This run uses the ASAP7 PDK with modified .lib files. The gates' delay, capacitance and power values were changed, so the results differ from those of the original ASAP7. The other PDK files (.lef, .gds, wire RC) are unchanged.

## src/rtl/vga_sync_sequencer.sv

```systemverilog
// VGA timing generator: pixel/line counters, SR-style sync and display-enable
// flags, and a run/stop controller that only starts and stops on frame boundaries.
module vga_sync_sequencer #(
    parameter int H_ACTIVE = 640,
    parameter int H_FP     = 16,
    parameter int H_SYNC   = 96,
    parameter int H_BP     = 48,
    parameter int V_ACTIVE = 480,
    parameter int V_FP     = 10,
    parameter int V_SYNC   = 2,
    parameter int V_BP     = 33,
    parameter int HCNT_W   = 10,
    parameter int VCNT_W   = 10,
    parameter int SYNC_POL = 0
) (
    input  logic              clk,
    input  logic              rst_n,
    input  logic              en,
    input  logic              run,
    output logic [HCNT_W-1:0] hcount,
    output logic [VCNT_W-1:0] vcount,
    output logic              hsync,
    output logic              vsync,
    output logic              de,
    output logic              line_start,
    output logic              frame_start,
    output logic              idle
);

    localparam int H_TOTAL = H_ACTIVE + H_FP + H_SYNC + H_BP;
    localparam int V_TOTAL = V_ACTIVE + V_FP + V_SYNC + V_BP;

    // Clear points are taken modulo the total so a zero back porch still
    // terminates the pulse when the counter wraps to 0.
    localparam int HS_SET = H_ACTIVE + H_FP;
    localparam int HS_CLR = (H_ACTIVE + H_FP + H_SYNC) % H_TOTAL;
    localparam int VS_SET = V_ACTIVE + V_FP;
    localparam int VS_CLR = (V_ACTIVE + V_FP + V_SYNC) % V_TOTAL;

    localparam logic [HCNT_W-1:0] H_LAST = HCNT_W'(H_TOTAL - 1);
    localparam logic [VCNT_W-1:0] V_LAST = VCNT_W'(V_TOTAL - 1);

    localparam logic SYNC_ACT  = (SYNC_POL != 0);
    localparam logic SYNC_IDLE = (SYNC_POL == 0);

    if (H_TOTAL - 1 > (2 ** HCNT_W) - 1) begin : g_hcnt_too_narrow
        $error("vga_sync_sequencer: HCNT_W too small for H_TOTAL-1");
    end
    if (V_TOTAL - 1 > (2 ** VCNT_W) - 1) begin : g_vcnt_too_narrow
        $error("vga_sync_sequencer: VCNT_W too small for V_TOTAL-1");
    end

    typedef enum logic [1:0] {
        S_IDLE  = 2'd0,
        S_RUN   = 2'd1,
        S_DRAIN = 2'd2
    } state_t;

    state_t              state_q, state_d;
    logic [HCNT_W-1:0]   hcount_q, hcount_d;
    logic [VCNT_W-1:0]   vcount_q, vcount_d;
    logic                hsync_q, hsync_d;
    logic                vsync_q, vsync_d;
    logic                de_q, de_d;
    logic                line_start_q, line_start_d;
    logic                frame_start_q, frame_start_d;
    logic                idle_q, idle_d;

    logic at_last;
    logic step;
    logic restart;
    logic hs_act;
    logic vs_act;

    always_comb begin
        state_d       = state_q;
        hcount_d      = hcount_q;
        vcount_d      = vcount_q;
        de_d          = de_q;
        line_start_d  = 1'b0;
        frame_start_d = 1'b0;
        step          = 1'b0;
        restart       = 1'b0;
        at_last       = (hcount_q == H_LAST) && (vcount_q == V_LAST);
        hs_act        = (hsync_q == SYNC_ACT);
        vs_act        = (vsync_q == SYNC_ACT);

        case (state_q)
            S_IDLE: begin
                if (run && en) begin
                    state_d = S_RUN;
                    restart = 1'b1;
                end
            end
            S_RUN: begin
                step = en;
                if (!run) state_d = S_DRAIN;
            end
            S_DRAIN: begin
                // A renewed run request wins over finishing the drain.
                if (run) begin
                    state_d = S_RUN;
                    step    = en;
                end else if (en && at_last) begin
                    state_d = S_IDLE;
                end else begin
                    step = en;
                end
            end
            default: state_d = S_IDLE;
        endcase

        if (restart) begin
            hcount_d = '0;
            vcount_d = '0;
        end else if (step) begin
            if (hcount_q == H_LAST) begin
                hcount_d = '0;
                vcount_d = (vcount_q == V_LAST) ? '0 : vcount_q + 1'b1;
            end else begin
                hcount_d = hcount_q + 1'b1;
            end
        end

        // Flags are evaluated against the counter value being presented, so a
        // held counter (en=0) holds every flag and suppresses repeat pulses.
        if (restart || step) begin
            if (int'(hcount_d) == HS_CLR)      hs_act = 1'b0;
            else if (int'(hcount_d) == HS_SET) hs_act = 1'b1;
            if (int'(vcount_d) == VS_CLR)      vs_act = 1'b0;
            else if (int'(vcount_d) == VS_SET) vs_act = 1'b1;
            de_d          = (int'(hcount_d) < H_ACTIVE) && (int'(vcount_d) < V_ACTIVE);
            line_start_d  = (hcount_d == '0);
            frame_start_d = (hcount_d == '0) && (vcount_d == '0);
        end

        if (state_d == S_IDLE) begin
            hcount_d      = '0;
            vcount_d      = '0;
            hs_act        = 1'b0;
            vs_act        = 1'b0;
            de_d          = 1'b0;
            line_start_d  = 1'b0;
            frame_start_d = 1'b0;
        end

        hsync_d = hs_act ? SYNC_ACT : SYNC_IDLE;
        vsync_d = vs_act ? SYNC_ACT : SYNC_IDLE;
        idle_d  = (state_d == S_IDLE);
    end

    always_ff @(posedge clk or negedge rst_n) begin
        if (!rst_n) begin
            state_q       <= S_IDLE;
            hcount_q      <= '0;
            vcount_q      <= '0;
            hsync_q       <= SYNC_IDLE;
            vsync_q       <= SYNC_IDLE;
            de_q          <= 1'b0;
            line_start_q  <= 1'b0;
            frame_start_q <= 1'b0;
            idle_q        <= 1'b1;
        end else begin
            state_q       <= state_d;
            hcount_q      <= hcount_d;
            vcount_q      <= vcount_d;
            hsync_q       <= hsync_d;
            vsync_q       <= vsync_d;
            de_q          <= de_d;
            line_start_q  <= line_start_d;
            frame_start_q <= frame_start_d;
            idle_q        <= idle_d;
        end
    end

    assign hcount      = hcount_q;
    assign vcount      = vcount_q;
    assign hsync       = hsync_q;
    assign vsync       = vsync_q;
    assign de          = de_q;
    assign line_start  = line_start_q;
    assign frame_start = frame_start_q;
    assign idle        = idle_q;

endmodule

```

## config.mk

```make
export PLATFORM = asap7
export DESIGN_NAME = vga_sync_sequencer
export DESIGN_NICKNAME = d
export VERILOG_FILES = /design/src/rtl/vga_sync_sequencer.sv
export SDC_FILE = /design/constraint.sdc
export NUM_CORES = 1
export LEC_CHECK = 0
export BUFFER_PORTS_ARGS = -buffer_cell BUFx2_ASAP7_75t_R
export CAP_MARGIN = 10
export CORE_MARGIN = 1.5
export CORE_UTILIZATION = 38
export CORNER = TC
export CTS_CLUSTER_DIAMETER = 8
export DETAILED_ROUTE_END_ITERATION = 10
export PLACE_DENSITY = 0.57
export SETUP_SLACK_MARGIN = 40.0
export SYNTH_ARGS = -nofsm -noshare
export SYNTH_HDL_FRONTEND = slang
export SYNTH_SLANG_ARGS = --single-unit
export TC_NLDM_LIB_FILES = /design/modified/asap7sc7p5t_AO_RVT_TT_nldm_211120.lib /design/modified/asap7sc7p5t_INVBUF_RVT_TT_nldm_220122.lib /design/modified/asap7sc7p5t_OA_RVT_TT_nldm_211120.lib /design/modified/asap7sc7p5t_SIMPLE_RVT_TT_nldm_211120.lib /design/modified/asap7sc7p5t_SEQ_RVT_TT_nldm_220123.lib
```

## constraint.sdc

```tcl
# times in ps, capacitances in fF
create_clock -name clk -period 600 [get_ports clk]
set_clock_uncertainty 10 [all_clocks]
set_input_delay 60 -clock clk [delete_from_list [all_inputs] [get_ports clk]]
set_output_delay 60 -clock clk [all_outputs]
set_load 0.5 [all_outputs]
```

## asap7_excerpts/config.mk

```make
# Excerpt of asap7/config.mk
# A value set with ?= is a default, which the design's own settings replace.
export DONT_USE_CELLS          = *x1p*_ASAP7* *xp*_ASAP7*
export DONT_USE_CELLS          += SDF* ICG*
export MIN_ROUTING_LAYER       ?= M2
export MIN_CLK_ROUTING_LAYER   ?= M4
export MAX_ROUTING_LAYER       ?= M7
```

## asap7_excerpts/tech.lef

```lef
# Excerpt of asap7/lef/asap7_tech_1x_201209.lef
LAYER M1
  TYPE ROUTING ;
  DIRECTION VERTICAL ;
  PITCH 0.036 ;
  WIDTH 0.018 ;
END M1
LAYER M2
  TYPE ROUTING ;
  DIRECTION HORIZONTAL ;
  WIDTH 0.018 ;
  PITCH 0.045 0.036 ;
END M2
LAYER M3
  TYPE ROUTING ;
  DIRECTION VERTICAL ;
  PITCH 0.036 ;
  WIDTH 0.018 ;
END M3
LAYER M4
  TYPE ROUTING ;
  DIRECTION HORIZONTAL ;
  PITCH 0.048 ;
  WIDTH 0.024 ;
END M4
LAYER M5
  TYPE ROUTING ;
  DIRECTION VERTICAL ;
  PITCH 0.048 ;
  WIDTH 0.024 ;
END M5
LAYER M6
  TYPE ROUTING ;
  DIRECTION HORIZONTAL ;
  PITCH 0.064 ;
  WIDTH 0.032 ;
END M6
LAYER M7
  TYPE ROUTING ;
  DIRECTION VERTICAL ;
  PITCH 0.064 ;
  WIDTH 0.032 ;
  TYPE ROUTING ;
  DIRECTION VERTICAL ;
END M7
# Excerpt of asap7/lef/asap7sc7p5t_28_R_1x_220121a.lef
SITE asap7sc7p5t
  CLASS CORE ;
  SIZE 0.054 BY 0.270 ;
END asap7sc7p5t
```

## asap7_excerpts/setRC.tcl

```tcl
# Excerpt of asap7/setRC.tcl
# Resistance in kohm and capacitance in fF, per um of wire. Final timing uses extracted values instead.
set_layer_rc -layer M2 -resistance 4.62311E-02 -capacitance 1.84542E-01
set_layer_rc -layer M3 -resistance 3.63251E-02 -capacitance 1.53955E-01
set_layer_rc -layer M4 -resistance 2.03083E-02 -capacitance 1.89434E-01
set_layer_rc -layer M5 -resistance 1.93005E-02 -capacitance 1.71593E-01
set_layer_rc -layer M6 -resistance 1.18619E-02 -capacitance 1.76146E-01
set_layer_rc -layer M7 -resistance 1.25311E-02 -capacitance 1.47030E-01
set_wire_rc -signal -resistance 3.23151E-02 -capacitance 1.73323E-01
set_wire_rc -clock -resistance 5.13971E-02 -capacitance 1.44549E-01
```

## asap7_excerpts/modified/cells.lib

```liberty
/* modified .lib (not the original values) */
/* An excerpt, not the whole library; the values are the modified ones that the flow read. It holds,
   for a selection of cell families, the type with the most instances after synthesis of the first
   run. Some cells of the worst setup path after synthesis of the first run are included. Some of
   that path's arcs have their delay table, with only the index points near the path's slews and
   loads. Further tables are examples, with their first few index points only. All files have the
   units and conditions of the first. Other cells, attributes and tables are omitted. */
/* /design/modified/asap7sc7p5t_AO_RVT_TT_nldm_211120.lib (modified) */
library (asap7sc7p5t_AO_RVT_TT_nldm_211120) {
  delay_model : table_lookup;
  capacitive_load_unit (1,ff);
  leakage_power_unit : "1pW";
  time_unit : "1ps";
  voltage_unit : "1V";
  nom_voltage : 0.7;
  lu_table_template (delay_template_7x7_x1) {
    variable_1 : input_net_transition;
    variable_2 : total_output_net_capacitance;
  }
  cell (AO21x1_ASAP7_75t_R) {
    area : 0.08748;
    leakage_power () {
      value : 72.7998;
    }
    pin (Y) {
      direction : output;
      function : "(A1 * A2) + (B)";
      timing () {
        related_pin : "A1";
        timing_sense : positive_unate;
        timing_type : combinational;
        cell_rise (delay_template_7x7_x1) {
          index_1 ("5, 10, 20");
          index_2 ("0.72, 1.44, 2.88");
          values ( \
            "14.8091, 17.7157, 22.9974", \
            "15.7931, 18.6983, 23.9752", \
            "17.6006, 20.5089, 25.7965" \
          );
        }
      }
    }
    pin (A1) {
      direction : input;
      capacitance : 0.489302;
    }
    pin (A2) {
      direction : input;
      capacitance : 0.501618;
    }
    pin (B) {
      direction : input;
      capacitance : 0.502249;
    }
  }
}
/* /design/modified/asap7sc7p5t_INVBUF_RVT_TT_nldm_220122.lib (modified) */
library (asap7sc7p5t_INVBUF_RVT_TT_nldm_211120) {
  lu_table_template (delay_template_7x7_x1) {
    variable_1 : input_net_transition;
    variable_2 : total_output_net_capacitance;
  }
  cell (BUFx2_ASAP7_75t_R) {
    area : 0.0729;
    leakage_power () {
      value : 46.3848;
    }
    pin (Y) {
      direction : output;
      function : "A";
    }
    pin (A) {
      direction : input;
      capacitance : 0.539622;
    }
  }
  cell (BUFx3_ASAP7_75t_R) {
    area : 0.08748;
    pin (Y) {
      direction : output;
      function : "A";
      timing () {
        related_pin : "A";
        timing_sense : positive_unate;
        timing_type : combinational;
        cell_fall (delay_template_7x7_x1) {
          index_1 ("10, 20");
          index_2 ("1.44, 2.88");
          values ( \
            "17.2329, 19.3324", \
            "20.7011, 22.7822" \
          );
        }
      }
    }
    pin (A) {
      direction : input;
      capacitance : 0.635886;
    }
  }
  cell (INVx1_ASAP7_75t_R) {
    area : 0.04374;
    leakage_power () {
      value : 31.7185;
    }
    pin (Y) {
      direction : output;
      function : "!A";
      timing () {
        related_pin : "A";
        timing_sense : negative_unate;
        timing_type : combinational;
        cell_rise (delay_template_7x7_x1) {
          index_1 ("5, 10");
          index_2 ("0.72, 1.44");
          values ( \
            "10.3607, 14.7619", \
            "13.049, 17.4239" \
          );
        }
      }
    }
    pin (A) {
      direction : input;
      capacitance : 0.644725;
    }
  }
}
/* /design/modified/asap7sc7p5t_OA_RVT_TT_nldm_211120.lib (modified) */
library (asap7sc7p5t_OA_RVT_TT_nldm_211120) {
  lu_table_template (delay_template_7x7_x1) {
    variable_1 : input_net_transition;
    variable_2 : total_output_net_capacitance;
  }
  cell (OA211x2_ASAP7_75t_R) {
    area : 0.11664;
    pin (Y) {
      direction : output;
      function : "(A1 * B * C) + (A2 * B * C)";
      timing () {
        related_pin : "A2";
        timing_sense : positive_unate;
        timing_type : combinational;
        cell_fall (delay_template_7x7_x1) {
          index_1 ("5, 10");
          index_2 ("1.44, 2.88, 5.76");
          values ( \
            "42.9186, 48.3184, 56.9651", \
            "44.7263, 50.11, 58.7394" \
          );
        }
      }
    }
    pin (A1) {
      direction : input;
      capacitance : 0.380712;
    }
    pin (A2) {
      direction : input;
      capacitance : 0.403188;
    }
    pin (B) {
      direction : input;
      capacitance : 0.307173;
    }
    pin (C) {
      direction : input;
      capacitance : 0.315474;
    }
  }
  cell (OA21x2_ASAP7_75t_R) {
    area : 0.10206;
    leakage_power () {
      value : 92.4674;
    }
    pin (Y) {
      direction : output;
      function : "(A1 * B) + (A2 * B)";
      timing () {
        related_pin : "A1";
        timing_sense : positive_unate;
        timing_type : combinational;
        cell_fall (delay_template_7x7_x1) {
          index_1 ("10, 20, 40");
          index_2 ("1.44, 2.88, 5.76");
          values ( \
            "34.1588, 38.8873, 46.6998", \
            "37.5909, 42.3138, 50.1311", \
            "43.8448, 48.6004, 56.4735" \
          );
        }
      }
    }
    pin (A1) {
      direction : input;
      capacitance : 0.432654;
    }
    pin (A2) {
      direction : input;
      capacitance : 0.456215;
    }
    pin (B) {
      direction : input;
      capacitance : 0.44667;
    }
  }
}
/* /design/modified/asap7sc7p5t_SIMPLE_RVT_TT_nldm_211120.lib (modified) */
library (asap7sc7p5t_SIMPLE_RVT_TT_nldm_211120) {
  lu_table_template (delay_template_7x7_x1) {
    variable_1 : input_net_transition;
    variable_2 : total_output_net_capacitance;
  }
  power_lut_template (power_template_7x7_x1) {
    variable_1 : input_transition_time;
    variable_2 : total_output_net_capacitance;
  }
  cell (AND2x2_ASAP7_75t_R) {
    area : 0.08748;
    leakage_power () {
      value : 68.9016;
    }
    pin (Y) {
      direction : output;
      function : "(A * B)";
      internal_power () {
        related_pin : "B";
        rise_power (power_template_7x7_x1) {
          index_1 ("5, 10");
          index_2 ("1.44, 2.88, 5.76");
          values ( \
            "0.150583, 0.157401, 0.164381", \
            "0.147675, 0.154417, 0.161558" \
          );
        }
      }
    }
    pin (A) {
      direction : input;
      capacitance : 0.333495;
    }
    pin (B) {
      direction : input;
      capacitance : 0.363162;
    }
  }
  cell (AND4x1_ASAP7_75t_R) {
    area : 0.10206;
    pin (Y) {
      direction : output;
      function : "(A * B * C * D)";
      timing () {
        related_pin : "C";
        timing_sense : positive_unate;
        timing_type : combinational;
        cell_fall (delay_template_7x7_x1) {
          index_1 ("10, 20, 40");
          index_2 ("0.72, 1.44, 2.88");
          values ( \
            "16.6079, 19.2292, 23.951", \
            "19.9657, 22.565, 27.3026", \
            "25.341, 28.028, 32.8415" \
          );
        }
      }
    }
    pin (A) {
      direction : input;
      capacitance : 0.410288;
    }
    pin (B) {
      direction : input;
      capacitance : 0.381239;
    }
    pin (C) {
      direction : input;
      capacitance : 0.37902;
    }
    pin (D) {
      direction : input;
      capacitance : 0.391768;
    }
  }
  cell (NAND2x1_ASAP7_75t_R) {
    area : 0.08748;
    leakage_power () {
      value : 31.0201;
    }
    pin (Y) {
      direction : output;
      function : "(!A) + (!B)";
      timing () {
        related_pin : "A";
        timing_sense : negative_unate;
        timing_type : combinational;
        cell_rise (delay_template_7x7_x1) {
          index_1 ("5, 10, 20");
          index_2 ("0.72, 1.44, 2.88");
          values ( \
            "15.2543, 19.6117, 28.1105", \
            "17.776, 22.2764, 30.7468", \
            "23.1535, 27.5691, 36.1445" \
          );
        }
      }
    }
    pin (A) {
      direction : input;
      capacitance : 0.821852;
    }
    pin (B) {
      direction : input;
      capacitance : 0.821975;
    }
  }
  cell (NOR2x1_ASAP7_75t_R) {
    area : 0.08748;
    leakage_power () {
      value : 54.9821;
    }
    pin (Y) {
      direction : output;
      function : "(!A * !B)";
      timing () {
        related_pin : "A";
        timing_sense : negative_unate;
        timing_type : combinational;
        cell_rise (delay_template_7x7_x1) {
          index_1 ("5, 10, 20");
          index_2 ("0.72, 1.44, 2.88");
          values ( \
            "8.73638, 11.3774, 16.5801", \
            "10.1517, 12.8136, 18.0434", \
            "12.3989, 15.3609, 20.6188" \
          );
        }
      }
    }
    pin (A) {
      direction : input;
      capacitance : 0.75102;
    }
    pin (B) {
      direction : input;
      capacitance : 0.762885;
    }
  }
  cell (OR3x1_ASAP7_75t_R) {
    area : 0.08748;
    leakage_power () {
      value : 50.3811;
    }
    pin (Y) {
      direction : output;
      function : "(A) + (B) + (C)";
    }
    pin (A) {
      direction : input;
      capacitance : 0.585594;
    }
    pin (B) {
      direction : input;
      capacitance : 0.547531;
    }
    pin (C) {
      direction : input;
      capacitance : 0.547815;
    }
  }
  cell (OR4x1_ASAP7_75t_R) {
    area : 0.10206;
    pin (Y) {
      direction : output;
      function : "(A) + (B) + (C) + (D)";
      timing () {
        related_pin : "D";
        timing_sense : positive_unate;
        timing_type : combinational;
        cell_fall (delay_template_7x7_x1) {
          index_1 ("5, 10, 20");
          index_2 ("2.88, 5.76");
          values ( \
            "43.0828, 53.1369", \
            "43.99, 54.0476", \
            "45.705, 55.7562" \
          );
        }
      }
    }
    pin (A) {
      direction : input;
      capacitance : 0.590213;
    }
    pin (B) {
      direction : input;
      capacitance : 0.546336;
    }
    pin (C) {
      direction : input;
      capacitance : 0.542299;
    }
    pin (D) {
      direction : input;
      capacitance : 0.56156;
    }
  }
  cell (TIEHIx1_ASAP7_75t_R) {
    area : 0.04374;
    leakage_power () {
      value : 0.63132;
    }
    pin (H) {
      direction : output;
      function : "1";
    }
  }
  cell (XNOR2x2_ASAP7_75t_R) {
    area : 0.16038;
    leakage_power () {
      value : 82.7879;
    }
    pin (Y) {
      direction : output;
      function : "(A * B) + (!A * !B)";
      timing () {
        related_pin : "A";
        timing_sense : positive_unate;
        timing_type : combinational;
        when : "B";
        cell_rise (delay_template_7x7_x1) {
          index_1 ("5, 10");
          index_2 ("1.44, 2.88");
          values ( \
            "27.0364, 31.5991", \
            "28.4619, 33.024" \
          );
        }
      }
      internal_power () {
        related_pin : "B";
        when : "!A";
        rise_power (power_template_7x7_x1) {
          index_1 ("5, 10, 20");
          index_2 ("1.44, 2.88");
          values ( \
            "0.303608, 0.308468", \
            "0.301154, 0.305812", \
            "0.297539, 0.302197" \
          );
        }
      }
    }
    pin (A) {
      direction : input;
      capacitance : 0.748944;
    }
    pin (B) {
      direction : input;
      capacitance : 0.724068;
    }
  }
}
/* /design/modified/asap7sc7p5t_SEQ_RVT_TT_nldm_220123.lib (modified) */
library (asap7sc7p5t_SEQ_RVT_TT_nldm_220123) {
  lu_table_template (delay_template_7x7) {
    variable_1 : input_net_transition;
    variable_2 : total_output_net_capacitance;
  }
  power_lut_template (passive_power_template_7x1) {
    variable_1 : input_transition_time;
  }
  cell (DFFASRHQNx1_ASAP7_75t_R) {
    area : 0.37908;
    leakage_power () {
      value : 155.82;
    }
    pin (QN) {
      direction : output;
      function : "IQN";
      timing () {
        related_pin : "CLK";
        timing_sense : non_unate;
        timing_type : rising_edge;
        cell_fall (delay_template_7x7) {
          index_1 ("5, 10");
          index_2 ("2.88, 5.76");
          values ( \
            "59.1502, 70.9679", \
            "60.672, 72.4896" \
          );
        }
      }
    }
    pin (CLK) {
      direction : input;
      capacitance : 0.370319;
      internal_power () {
        when : "(!D * !RESETN * !SETN * !QN)";
        rise_power (passive_power_template_7x1) {
          index_1 ("5, 10");
          values ( \
            "0.154868, 0.153183" \
          );
        }
      }
    }
    pin (D) {
      direction : input;
      capacitance : 0.449343;
    }
    pin (RESETN) {
      direction : input;
      capacitance : 0.591832;
    }
    pin (SETN) {
      direction : input;
      capacitance : 0.86356;
    }
    ff (IQN,IQNN) {
      clear : "!SETN";
      clocked_on : "CLK";
      next_state : "!D";
      preset : "!RESETN";
    }
  }
}
```

Results with the modified .lib:
---- Yosys cells after proc, flatten, opt, wreduce, memory -nomap -nowiden ----
Cells that the tools add are included.
cells by class
  add/subtract/negate cells ............... 2
  order comparisons ....................... 2
  eq/ne operators ......................... 8
  muxes and demuxes ....................... 35
  bitwise operators ....................... 2
  reduce and logical (&&, ||, !) cells .... 11
operators by type and width
  operator               count
  $mux 10                9
  $eq 10x10->1 const B   6
  $add 10x1->10 const B  2
  $logic_not 10->1       2
  $mux 1                 20
  $lt 10x10->1 const B   1
  $lt 10x9->1 const B    1
  $mux 2                 4
  $pmux 2 s3             1
  $logic_and 1x1->1      5
  $logic_not 2->1        2
  $eq 2x1->1 const B     1
  $eq 2x2->1 const B     1
  $not 1->1              2
  $pmux 1 s2             1
  $reduce_bool 2->1      1
  $logic_or 1x1->1       1
word-level totals
  flip-flop bits (word level) ............. 28
  input bits .............................. 4
  output and inout port bits .............. 26
  logic and storage cells ................. 69

---- Longest topological paths before layout ----
Gate-level depths: netlist of the first run.
  depth in word-level cells ............... 14
  gate-level depth with buffers ........... 10
  gate-level depth less buffers ........... 8

---- Worst setup path before layout of the first run ----
Ideal clock, no wire load.
  kind .................................... reg-to-reg
  from .................................... register hcount_q[0] (netlist: hcount[0])
  to ...................................... register vsync_q (netlist: vsync)
  library setup time ...................... 6.6 ps
  data arrival time ....................... 409.9 ps
  required time ........................... 583.4 ps
  setup slack ............................. 173.4 ps
  cell stages (with the launch flop) ...... 10
  buffers on the path ..................... 1
  period minus slack after synthesis ...... 426.6 ps
  cell sequence ........................... DFFASRHQNx1 -> OR5x1 -> OR2x2 -> OR4x1 -> OA21x2 -> AND4x1 -> OA211x2 -> OR5x1 -> OA211x2 -> BUFx3
between the ends
  word-level cells in the longest chain between the ends .. 14
  elaborated cells on any way between the ends .. 21
  classes of those cells .................. 3 x eq/ne; 14 x mux; 4 x reduce/logical
RTL lines
  what                    line     RTL
  start, declared         60       logic [HCNT_W-1:0] hcount_q, hcount_d;
  start signal, assigned  165      hcount_q <= hcount_d;
  $eq 10x10->1 *          84, 117
  $logic_and 1x1->1       84       at_last = (hcount_q == H_LAST) && (vcount_q == V_LAST);
  $logic_and 1x1->1       104      end else if (en && at_last) begin
  $mux 1                  104
  $mux 1                  101      if (run) begin
  $pmux 1 s2              88       case (state_q)
  $mux 10                 116      end else if (step) begin
  $mux 10                 113      if (restart) begin
  $eq 10x10->1            131      else if (int'(vcount_d) == VS_SET) vs_act = 1'b1;
  $mux 1                  131
  $mux 1                  130      if (int'(vcount_d) == VS_CLR) vs_act = 1'b0;
  $mux 1                  127      if (restart || step) begin
  $mux 1 *                137      if (state_d == S_IDLE) begin
  $mux 1 *                148      vsync_d = vs_act ? SYNC_ACT : SYNC_IDLE;
  net vsync_d             63       logic vsync_q, vsync_d;
  end signal, assigned    168      vsync_q <= vsync_d;
  end, declared           63
The timed path passes the listed nets; every way through them passes the cells marked *.
A chain may end at the register's enable or synchronous reset.

---- Final worst setup path of the first run ----
  from .................................... register hcount_q[0] (netlist: hcount[0])
  to ...................................... register hcount_q[4] (netlist: hcount[4])
between the ends
  word-level cells in the longest chain between the ends .. 9
  elaborated cells on any way between the ends .. 15
  classes of those cells .................. 1 x add/sub; 1 x eq/ne; 10 x mux; 3 x reduce/logical
RTL lines
  what               line
  $eq 10x10->1       84, 117
  $logic_and 1x1->1  84
  $logic_and 1x1->1  104
  $mux 1             104
  $mux 1             101
  $pmux 1 s2         88
  $mux 10            116
  $mux 10            113
  $mux 10 *          137
Mark *: on every way between the ends. The rest lies on a longest branch, timed or not.

---- The excerpt's cells in the synthesized netlist of the first run ----
cells by type
  library cell                   count  area (um^2)
  INVx1                          29     1.268
  DFFASRHQNx1                    28     10.614
  AND2x2                         18     1.575
  OA21x2                         15     1.531
  OA211x2                        12     1.400
  NOR2x1                         12     1.050
  BUFx2                          12     0.875
  XNOR2x2                        10     1.604
  AND4x1                         9      0.919
  AO21x1                         9      0.787
  NAND2x1                        9      0.787
  OR3x1                          8      0.700
  OR4x1                          5      0.510
  BUFx3                          1      0.087
  TIEHIx1                        1      0.044
  types not in the excerpt (14)  46     5.249
  all cells                      224    29.000

---- Slew, load and delay along the worst setup path after synthesis of the first run ----
Ideal clock, no wire load.
start of the path
  kind .................................... reg-to-reg
  launch clock arrival .................... 0.0 ps
arc by arc
  library cell  arc        edges         input transition (ps)  fanout  output load (fF)  cell delay (ps)  arrival at the output (ps)
  DFFASRHQNx1   CLK to QN  rise to fall  0.0                    7       4.30              63.5             63.5
  OR5x1         E to Y     fall to fall  41.5                   7       3.46              60.1             123.5
  OR2x2         B to Y     fall to fall  32.1                   2       1.02              27.2             150.8
  OR4x1         D to Y     fall to fall  9.5                    8       3.24              45.2             195.9
  OA21x2        A1 to Y    fall to fall  28.3                   6       3.42              46.4             242.3
  AND4x1        C to Y     fall to fall  24.7                   1       0.40              20.1             262.4
  OA211x2       A2 to Y    fall to fall  6.5                    3       1.70              44.4             306.8
  OR5x1         A to Y     fall to fall  22.4                   1       0.31              34.3             341.2
  OA211x2       C to Y     fall to fall  11.9                   1       0.64              50.4             391.5
  BUFx3         A to Y     fall to fall  17.4                   1       0.45              18.4             409.9
at the end point
  data arrival time ....................... 409.9 ps
  required time ........................... 583.3 ps
  setup slack ............................. 173.4 ps

Results with the modified .lib:
==> impl_metrics.ini, run 1 <==
[status]
outcome = complete, no violations

[timing]
rsz0062_at_grt = no
fmax_ghz = 2.24
hold_viol_final = 0
worstMarginPinSlew_ps = 105
period_share = 0.744
setup_viol = 0
finalCriticalPeriod_ps = 446
drv_slew = 0
setup_slack_ps = 154
relSlewSlack = 0.670
final.setup.tns_ps = 0
whs_ps = 10.9

[yosys]
synth_area_um2 = 29.0
ys_top_cells_by_count = INVx1, DFFASRHQNx1, AND2x2
synth_top_area_frac = 0.366
synth_cells = 224
ys_warn_count = 1
synth_most_common_cell = INVx1
async_flop_share = 1.00
synth_flop_cell = DFFASRHQNx1
synth_top_area_cell = DFFASRHQNx1
ys_seq_area_frac = 0.366
ys_types = 29
synth_seq_cells = 28
avgSynthCellArea_um2 = 0.129
synthTopCellsByArea = DFFASRHQNx1, XNOR2x2, AND2x2

[floorplan]
io_pins = 30
die_w_um = 11.7
die-area_um2 = 138
die_y_um = 11.7
rows = 31
initial_core_util = 0.399
core_area_um2 = 72.8

[worst_setup_path]
worstReg2RegStart = hcount[0]$_DFF_PN0_
path_class = reg -> reg
critPathMaxFanout = 13
startpoint_type = flip-flop
cp.required_ps = 636
r2r_end = hcount[4]$_DFF_PN0_
r2r_cells = 7
r2r_slack_ps = 154
critPathCaptureType = flip-flop
critPathArrivalTime_ps = 482

[run]
maxCapViolCount = 0

[pwr]
switching_share = 0.486
seqPwrFrac = 0.396
p_int_mw = 0.0294
power_leakage_nw = 13.0
peakVddDrop_v = 0.000621
pwr-share-comb = 0.295
power.switching_mw = 0.0278
fin_total_pwr_mw = 0.0572
powerDensity_mw_per_mm2 = 1710
clock_power_share = 0.309

[routing]
routedWlPerCell_um = 1.92
drtAntennaViolNets = 0
wl_m3_um = 293
route.m4.wl_um = 59
drt_iter0_drc = 50
drc = 0
top_layer_used = M5
wl_m2_um = 273
vias = 2205
via_per_inst = 6.62
drt_wl_total_um = 638
drt_pass1_iterations = 3

[hold_path]
hp-start = run
holdPathEnd = state_q[1]$_DFF_PN0_
min_path_type = in -> reg
min_path_cells = 2

[cells_and_area]
diodes = 0
areaGrowthSynthToFinish_pct = 15.2
fill_cells = 397
drive_gt1_frac = 0.362
num-nets-final = 276
final_util = 0.459

[placement]
dp_hpwl_um = 505
dp_slack_ps = 158
numPortBuffers = 29
place_congestion = 0.570

[clock_tree]
cts_root_buffer = BUFx2
hold_buffers = 0
htreeDepth = 1
cts.repair.resized = 0
numCtsBuffers = 3
clkLatencyLatePin_ps = 47
cts_tree = built
path_clk_slew_ps = 39
cts_setup_buffers = 0
clkSinkCount = 28
clockBufferDepth = 2

[global_route]
grt_pass1_vias = 1925
grt_max_degree = 29
grt_usage = 0.0563
grt.overflow.total = 0
grt_pass1_wl_mm = 1.00
-- power by group through the flow --
stage | Clock (mW) | Combinational (mW) | Sequential (mW)
2_1_floorplan | 0 | 0.0129 | 0.0232
3_3_place_gp | 0 | 0.0169 | 0.0234
3_5_place_dp | 0 | 0.0169 | 0.0234
4_1_cts | 0.0181 | 0.0169 | 0.0227
5_1_grt | 0.0197 | 0.0180 | 0.0229
6_report | 0.0177 | 0.0169 | 0.0227
-- state kept, by name, summed over array words and instances, names as in the netlist --
register	count
hcount	10
vcount	10
state_q	2
de	1
frame_start	1
hsync	1
idle	1
line_start	1
vsync	1
-- worst max path at each step --
| stage | startpoint | to | cells past startpoint |
|---|---|---|---|
| final | hcount[0]$_DFF_PN0_ | hcount[4]$_DFF_PN0_ | 7 |
| after global routing | hcount[0]$_DFF_PN0_ | hcount[4]$_DFF_PN0_ | 7 |
| after CTS | hcount[0]$_DFF_PN0_ | hcount[4]$_DFF_PN0_ | 7 |
| after detailed placement | hcount[0]$_DFF_PN0_ | hcount[4]$_DFF_PN0_ | 7 |
| after global placement | hcount[0]$_DFF_PN0_ | hcount[4]$_DFF_PN0_ | 7 |
| after floorplan | hcount[0]$_DFF_PN0_ | vsync$_DFF_PN1_ | 9 |
-- layer usage --
metal / GRT usage / vias to the layer above
M2: 0.142 / 1234
M6: 0 / 0
M4: 0.0134 / 13
M5: 0.0124 / 0
M7: 0 / -
M1: - / 833
M3: 0.106 / 125
-- cell type report --
class / count / area (um^2) / share of cell area
timing repair buffer: 29 / 2.11 / 0.0633
tap: 62 / 1.81 / 0.0541
clock inverter: 1 / 0.0437 / 0.00131
inverter: 33 / 1.50 / 0.0450
clock buffer: 3 / 0.219 / 0.00655
tie: 28 / 1.22 / 0.0367
multi-input combinational: 149 / 15.9 / 0.475
sequential: 28 / 10.6 / 0.318
-- through the flow --
stage,instances,area (um^2)
global placement,329,33.1
finish,333,33.4
detailed placement,329,33.1
CTS,333,33.4
global route,333,33.4
floorplan,251,30.2
-- layout by cell type (no fill, tap or decap) --
cell | synthesis | layout
OR4x1 | 5 | 5
AND2x2 | 18 | 18
OR5x1 | 6 | 6
AND3x1 | 13 | 13
NAND3x1 | 2 | 2
AO221x1 | 1 | 1
BUFx2 | 12 | 32
XOR2x1 | 1 | 1
AO21x1 | 9 | 9
OAI21x1 | 2 | 2
AOI21x1 | 5 | 5
XNOR2x2 | 10 | 10
AND4x1 | 9 | 9
AO222x2 | 1 | 1
OR2x2 | 4 | 4
AND5x1 | 2 | 2
OA211x2 | 12 | 12
NOR2x1 | 12 | 12
AO31x2 | 2 | 2
AOI211x1 | 1 | 1
INVx1 | 29 | 30
NOR3x1 | 2 | 2
DFFASRHQNx1 | 28 | 28
NAND2x1 | 9 | 9
TIEHIx1 | 1 | 28
OR3x1 | 8 | 8
INVx2 | 4 | 4
OA21x2 | 15 | 15
-- cell families after synthesis --
family | Yosys count | share of synthesized area
simple gates | 90 | 0.297
compound gates | 48 | 0.190
buf+inv | 46 | 0.0850
flops | 28 | 0.366
xor+xnor | 11 | 0.0613
other cells | 1 | 0.00151
-- worst max-delay path, cell delays in order (launching register included) --
cell and delay (ps):
DFFASRHQNx1 76, OR5x1 64, OR2x2 30, OR4x1 49, OA21x2 43, AOI211x1 44
NOR2x1 52, OA211x2 75
Power figures use the tool's default switching activity.
==> inputs of run 2 (changes only) <==
--- a/config.mk
+++ b/config.mk
@@ -12,7 +12,7 @@
 export CORNER = TC
 export CTS_CLUSTER_DIAMETER = 8
 export DETAILED_ROUTE_END_ITERATION = 10
-export PLACE_DENSITY = 0.57
+export PLACE_DENSITY = 0.59
 export SETUP_SLACK_MARGIN = 40.0
 export SYNTH_ARGS = -nofsm -noshare
 export SYNTH_HDL_FRONTEND = slang
==> constraint.sdc (replaced) <==
# times in ps, capacitances in fF
create_clock -name clk -period 405 [get_ports clk]
set_clock_uncertainty 10 [all_clocks]
set_input_delay 40.5 -clock clk [delete_from_list [all_inputs] [get_ports clk]]
set_output_delay 40.5 -clock clk [all_outputs]
set_load 0.5 [all_outputs]
Results with the modified .lib:
==> run 2 against run 1 <==
  * Wire length increased by 8.0%
  * Global-route usage grew 0.47 points
  * Via count increased by 7.5%
  * Non-clock buffer count increased by 37
  * Worst hold slack worse by 4.4 ps
  * Worst setup slack worse by 130 ps
  * Power grew 55%
  * Die area stayed put
  * Largest power group unchanged
==> impl_metrics.ini, run 2 (synthesis results as in run 1) <==
[status]
outcome = complete, no violations

[timing]
relSlewSlack = 0.677
drv_slew = 0
setup_viol = 0
finalCriticalPeriod_ps = 383
period_share = 0.946
fmax_ghz = 2.61
setup_slack_ps = 21.9
rsz0062_at_grt = yes
hold_viol_final = 0
final.setup.tns_ps = 0
worstMarginPinSlew_ps = 103

[cells_and_area]
fill_cells = 445
layout_common_cells = BUFx2, BUFx3, INVx1
drive_gt1_frac = 0.459
instances_no_fill = 369
diodes = 0
num-nets-final = 313
finalInstanceArea_um2 = 37.1
areaGrowthSynthToFinish_pct = 27.9

[floorplan]
io_pins = 30
die-area_um2 = 138
die_y_um = 11.7
core_area_um2 = 72.8
initial_core_util = 0.399
rows = 31
die_w_um = 11.7

[pwr]
clock_power_share = 0.290
switching_share = 0.482
powerDensity_mw_per_mm2 = 2400
peakVddDrop_v = 0.000989
power_leakage_nw = 15.4
seqPwrFrac = 0.360
power.switching_mw = 0.0428
p_int_mw = 0.0460
pwr-share-comb = 0.350

[placement]
dp_slack_ps = 15.3
placement.cell_area_um2 = 35.2
place_congestion = 0.571
dp_hpwl_um = 537
dp_cells = 352
numPortBuffers = 29

[clock_tree]
path_clk_slew_ps = 39
cts_tree = built
cts_root_buffer = BUFx2
clkLatencyLatePin_ps = 47
clkSinkCount = 28
htreeDepth = 1
numCtsBuffers = 3
clockBufferDepth = 2

[routing]
route.m4.wl_um = 64
vias = 2370
routedWlPerCell_um = 1.87
drt_wl_total_um = 689
drc = 0
wl_m3_um = 338
wl_m2_um = 276
drtAntennaViolNets = 0
drt_iter0_drc = 74
via_per_inst = 6.42
drt_pass1_iterations = 3

[hold_path]
min_path_type = in -> reg
holdPathEnd = state_q[1]$_DFF_PN0_
min_path_cells = 3
hp-start = run

[worst_setup_path]
startpoint_type = flip-flop
cp.required_ps = 432
critPathMaxFanout = 7
critPathArrivalTime_ps = 410
r2r_cells = 8
worstReg2RegStart = hcount[4]$_DFF_PN0_
path_class = reg -> reg
critPathCaptureType = flip-flop
r2r_slack_ps = 22
r2r_end = hsync$_DFF_PN1_

[global_route]
grt_usage = 0.0610
grt.overflow.total = 0
grt_pass1_wl_mm = 1.08
grt_max_degree = 29
grt_pass1_vias = 2147

[run]
maxCapViolCount = 0
-- run 2: per-stage QoR --
| stage | power, mW | hold slack [ps] | utilization |
|---|---|---|---|
| floorplan | 0.0538 | 7.03 | - |
| global placement | 0.0634 | 49.1 | 0.484 |
| detailed placement | 0.0632 | 48.9 | 0.484 |
| CTS | 0.0892 | 4.93 | 0.501 |
| global route | 0.0944 | 3.17 | 0.510 |
| finish | 0.0888 | 6.50 | 0.510 |
-- run 2: power by group through the flow --
stage	combinational [mW]	clock, mW	sequential, mW
CTS	0.0305	0.0266	0.0320
global placement	0.0302	0	0.0331
global route	0.0333	0.0289	0.0322
floorplan	0.0195	0	0.0343
finish	0.0311	0.0257	0.0320
detailed placement	0.0301	0	0.0332
-- run 2: critical path: stages (launching register included) --
cell         delay, ps
DFFASRHQNx1         60
OR5x1               50
OR2x2               26
OR4x1               46
OA211x2             58
XNOR2x2             41
AND5x2              31
OA211x2             37
OR3x1               14
-- run 2: cell type report --
| class | count | area (um^2) | share of cell area |
|---|---|---|---|
| Multi-Input combinational cell | 149 | 16.4 | 0.441 |
| Clock buffer | 3 | 0.219 | 0.00590 |
| Inverter | 33 | 1.50 | 0.0405 |
| Tap cell | 62 | 1.81 | 0.0487 |
| Tie cell | 28 | 1.22 | 0.0330 |
| Timing Repair Buffer | 66 | 5.35 | 0.144 |
| Sequential cell | 28 | 10.6 | 0.286 |
-- run 2: timing repair --
action	4_1_cts	5_1_grt
pin swaps	12	13
hold buffers	2	0
setup buffers	8	4
endpoints found under the hold margin	26	0
endpoints found under the setup margin	3	4
resized for setup	1	5
-- run 2: per-layer routing --
metal,GRT usage,vias up,share of wire
M7,0,-,0
M6,0,0,0
M5,0.00904,0,0.013
M4,0.0132,16,0.093
M3,0.124,137,0.49
M2,0.148,1312,0.40
M1,-,905,-
-- run 2: worst max path at each step --
stage	startpoint	depth (start not counted)	endpoint
after CTS	hcount[0]$_DFF_PN0_	8	hsync$_DFF_PN1_
after global routing	hcount[4]$_DFF_PN0_	8	hsync$_DFF_PN1_
after global placement	hcount[4]$_DFF_PN0_	8	hsync$_DFF_PN1_
after floorplan	hcount[2]$_DFF_PN0_	9	vsync$_DFF_PN1_
final	hcount[4]$_DFF_PN0_	8	hsync$_DFF_PN1_
after detailed placement	vcount[8]$_DFF_PN0_	8	hsync$_DFF_PN1_
==> inputs of run 3 (changes only) <==
--- a/config.mk
+++ b/config.mk
@@ -7,7 +7,6 @@
 export LEC_CHECK = 0
 export BUFFER_PORTS_ARGS = -buffer_cell BUFx2_ASAP7_75t_R
 export CAP_MARGIN = 10
-export CORE_MARGIN = 1.5
 export CORE_UTILIZATION = 38
 export CORNER = TC
 export CTS_CLUSTER_DIAMETER = 8
Results with the modified .lib:
==> run 3 against run 2 <==
  * Cell area fell by 0.98%
  * Register-to-register slack got worse by 3 ps
  * Power barely moved
  * Cell count did not move
  * Worst setup slack got worse by 2.9 ps
  * Critical path depth did not move
  * Count of clock-buffer cells in the layout did not move
  * Worst hold slack got worse by 1.5 ps
  * Clock power rose by 5%
  * Global-route usage rose by 1.3 points
  * Largest power group unchanged
==> impl_metrics.ini, run 3 (synthesis results as in run 1) <==
[worst_setup_path]
worst_path_max_delay_cell = DFFASRHQNx1
critPathMaxFanout = 8
worst_path_most_repeated_cell = OA211x2
crit_buf_inv = 0
cp.required_ps = 431
critPathArrivalTime_ps = 412
critPathCaptureType = flip-flop
startpoint_type = flip-flop
worstPathCellList = AND4x1, NAND2x1, OR4x1, OA211x2, XNOR2x2, AND5x2, OA211x2, OR3x1
cp_slowest_stage_delay_ps = 64
path_class = reg -> reg
cp_top_family = simple AND/OR/NAND/NOR gates

[floorplan]
die_y_um = 10.7
die-area_um2 = 115
die_w_um = 10.7
rows = 32
io_pins = 30
core_area_um2 = 75.1
initial_core_util = 0.386

[cells_and_area]
mostFrequentLayoutCell = BUFx2
drive_gt1_frac = 0.449
diodes = 0
layout_common_cells = BUFx2, BUFx3, INVx1
final_util = 0.489
multi_input_area_um2 = 16.2
seq_area_um2 = 10.6
areaGrowthSynthToFinish_pct = 26.6
num-nets-final = 310
fill_cells = 424
finalInstanceArea_um2 = 36.7

[placement]
placement.cell_area_um2 = 35.3
dp_hpwl_um = 535
place_congestion = 0.577
numPortBuffers = 29

[timing]
worstMarginPinSlew_ps = 104
relSlewSlack = 0.675
setup_viol = 0
hold_viol_final = 0
final.setup.tns_ps = 0
drv_slew = 0
finalCriticalPeriod_ps = 386
period_share = 0.953
rsz0062_at_grt = yes
fmax_ghz = 2.59

[pwr]
switching_share = 0.488
peakVddDrop_v = 0.000916
power_leakage_nw = 15.2
fin_total_pwr_mw = 0.0889
p_int_mw = 0.0455
powerDensity_mw_per_mm2 = 2420
seqPwrFrac = 0.359
power.switching_mw = 0.0434
clock_power_share = 0.304
pwr-share-comb = 0.337

[routing]
wl_m3_um = 338
drtAntennaViolNets = 0
drt_pass1_iterations = 3
vias = 2397
drt_wl_total_um = 686
route.m4.wl_um = 61
drt_iter0_drc = 39
routedWlPerCell_um = 1.86
wl_m2_um = 275
via_per_inst = 6.50
drc = 0

[global_route]
grt_max_degree = 29
grt.overflow.total = 0
grt_pass1_wl_mm = 1.06
grt_usage = 0.0741
grt_pass1_vias = 2147

[clock_tree]
clockBufferDepth = 2
numCtsBuffers = 3
clkLatencyLatePin_ps = 48
htreeDepth = 1
path_clk_slew_ps = 39
clkSinkCount = 28
cts_root_buffer = BUFx2
cts_tree = built

[status]
outcome = complete, no violations

[run]
maxCapViolCount = 0

[hold_path]
min_path_type = in -> reg
-- run 3: final timing paths --
kind                                          start              endpoint  slack [ps]  cells past startpoint
worst max-delay path            vcount[4]$_DFF_PN0_       hsync$_DFF_PN1_          19                      8
worst min-delay path                            run  state_q[1]$_DFF_PN0_           5                      3
worst max register to register  vcount[4]$_DFF_PN0_       hsync$_DFF_PN1_          19                      8
worst min register to register       de$_DFFE_PN0P_        de$_DFFE_PN0P_          50                      2
max in group asynchronous                     rst_n        idle$_DFF_PN1_         326                      2
min in group asynchronous                     rst_n   hcount[0]$_DFF_PN0_           8                      2
-- run 3: routing by layer --
layer | track usage | part of all wire
M2 | 0.176 | 0.40
M3 | 0.152 | 0.49
M4 | 0.0194 | 0.089
M5 | 0.0130 | 0.016
M6 | 0 | 0
M7 | 0 | 0
-- run 3: cell type report --
cell class,count,share of cell area
repair buffers,63,0.138
tie cells,28,0.0333
flip-flops and latches,28,0.289
clock buffers,3,0.00595
clock inverters,1,0.00119
multi-input cells,149,0.441
well taps,64,0.0508
inverters,33,0.0413
-- run 3: stage by stage --
step,setup WS [ps],cells,hold slack [ps]
2_1_floorplan,-14.8,251,7.03
3_3_place_gp,20.9,354,49.3
3_5_place_dp,14.5,354,48.9
4_1_cts,21.9,368,4.27
5_1_grt,14.3,369,3.75
6_report,19.0,369,5.02
-- run 3: worst register-to-register path: stages, from the launching register on --
cell	delay [ps]
DFFASRHQNx1	64
AND4x1	36
NAND2x1	26
OR4x1	53
OA211x2	57
XNOR2x2	41
AND5x2	36
OA211x2	37
OR3x1	15
-- run 3: power groups by stage --
stage	logic [mW]	clock network, mW	registers [mW]
after floorplan	0.0195	0	0.0343
after global placement	0.0298	0	0.0331
after detailed placement	0.0297	0	0.0331
after CTS	0.0300	0.0276	0.0320
after global routing	0.0319	0.0302	0.0321
final	0.0300	0.0270	0.0320
-- run 3: timing repair --
action,in CTS,in global routing
cloned,0,0
hold buffers,2,0
pin swaps,13,2
gates resized for setup,2,2
endpoints found under the hold margin,26,0
setup buffers,8,1
setup endpoints to repair,3,4
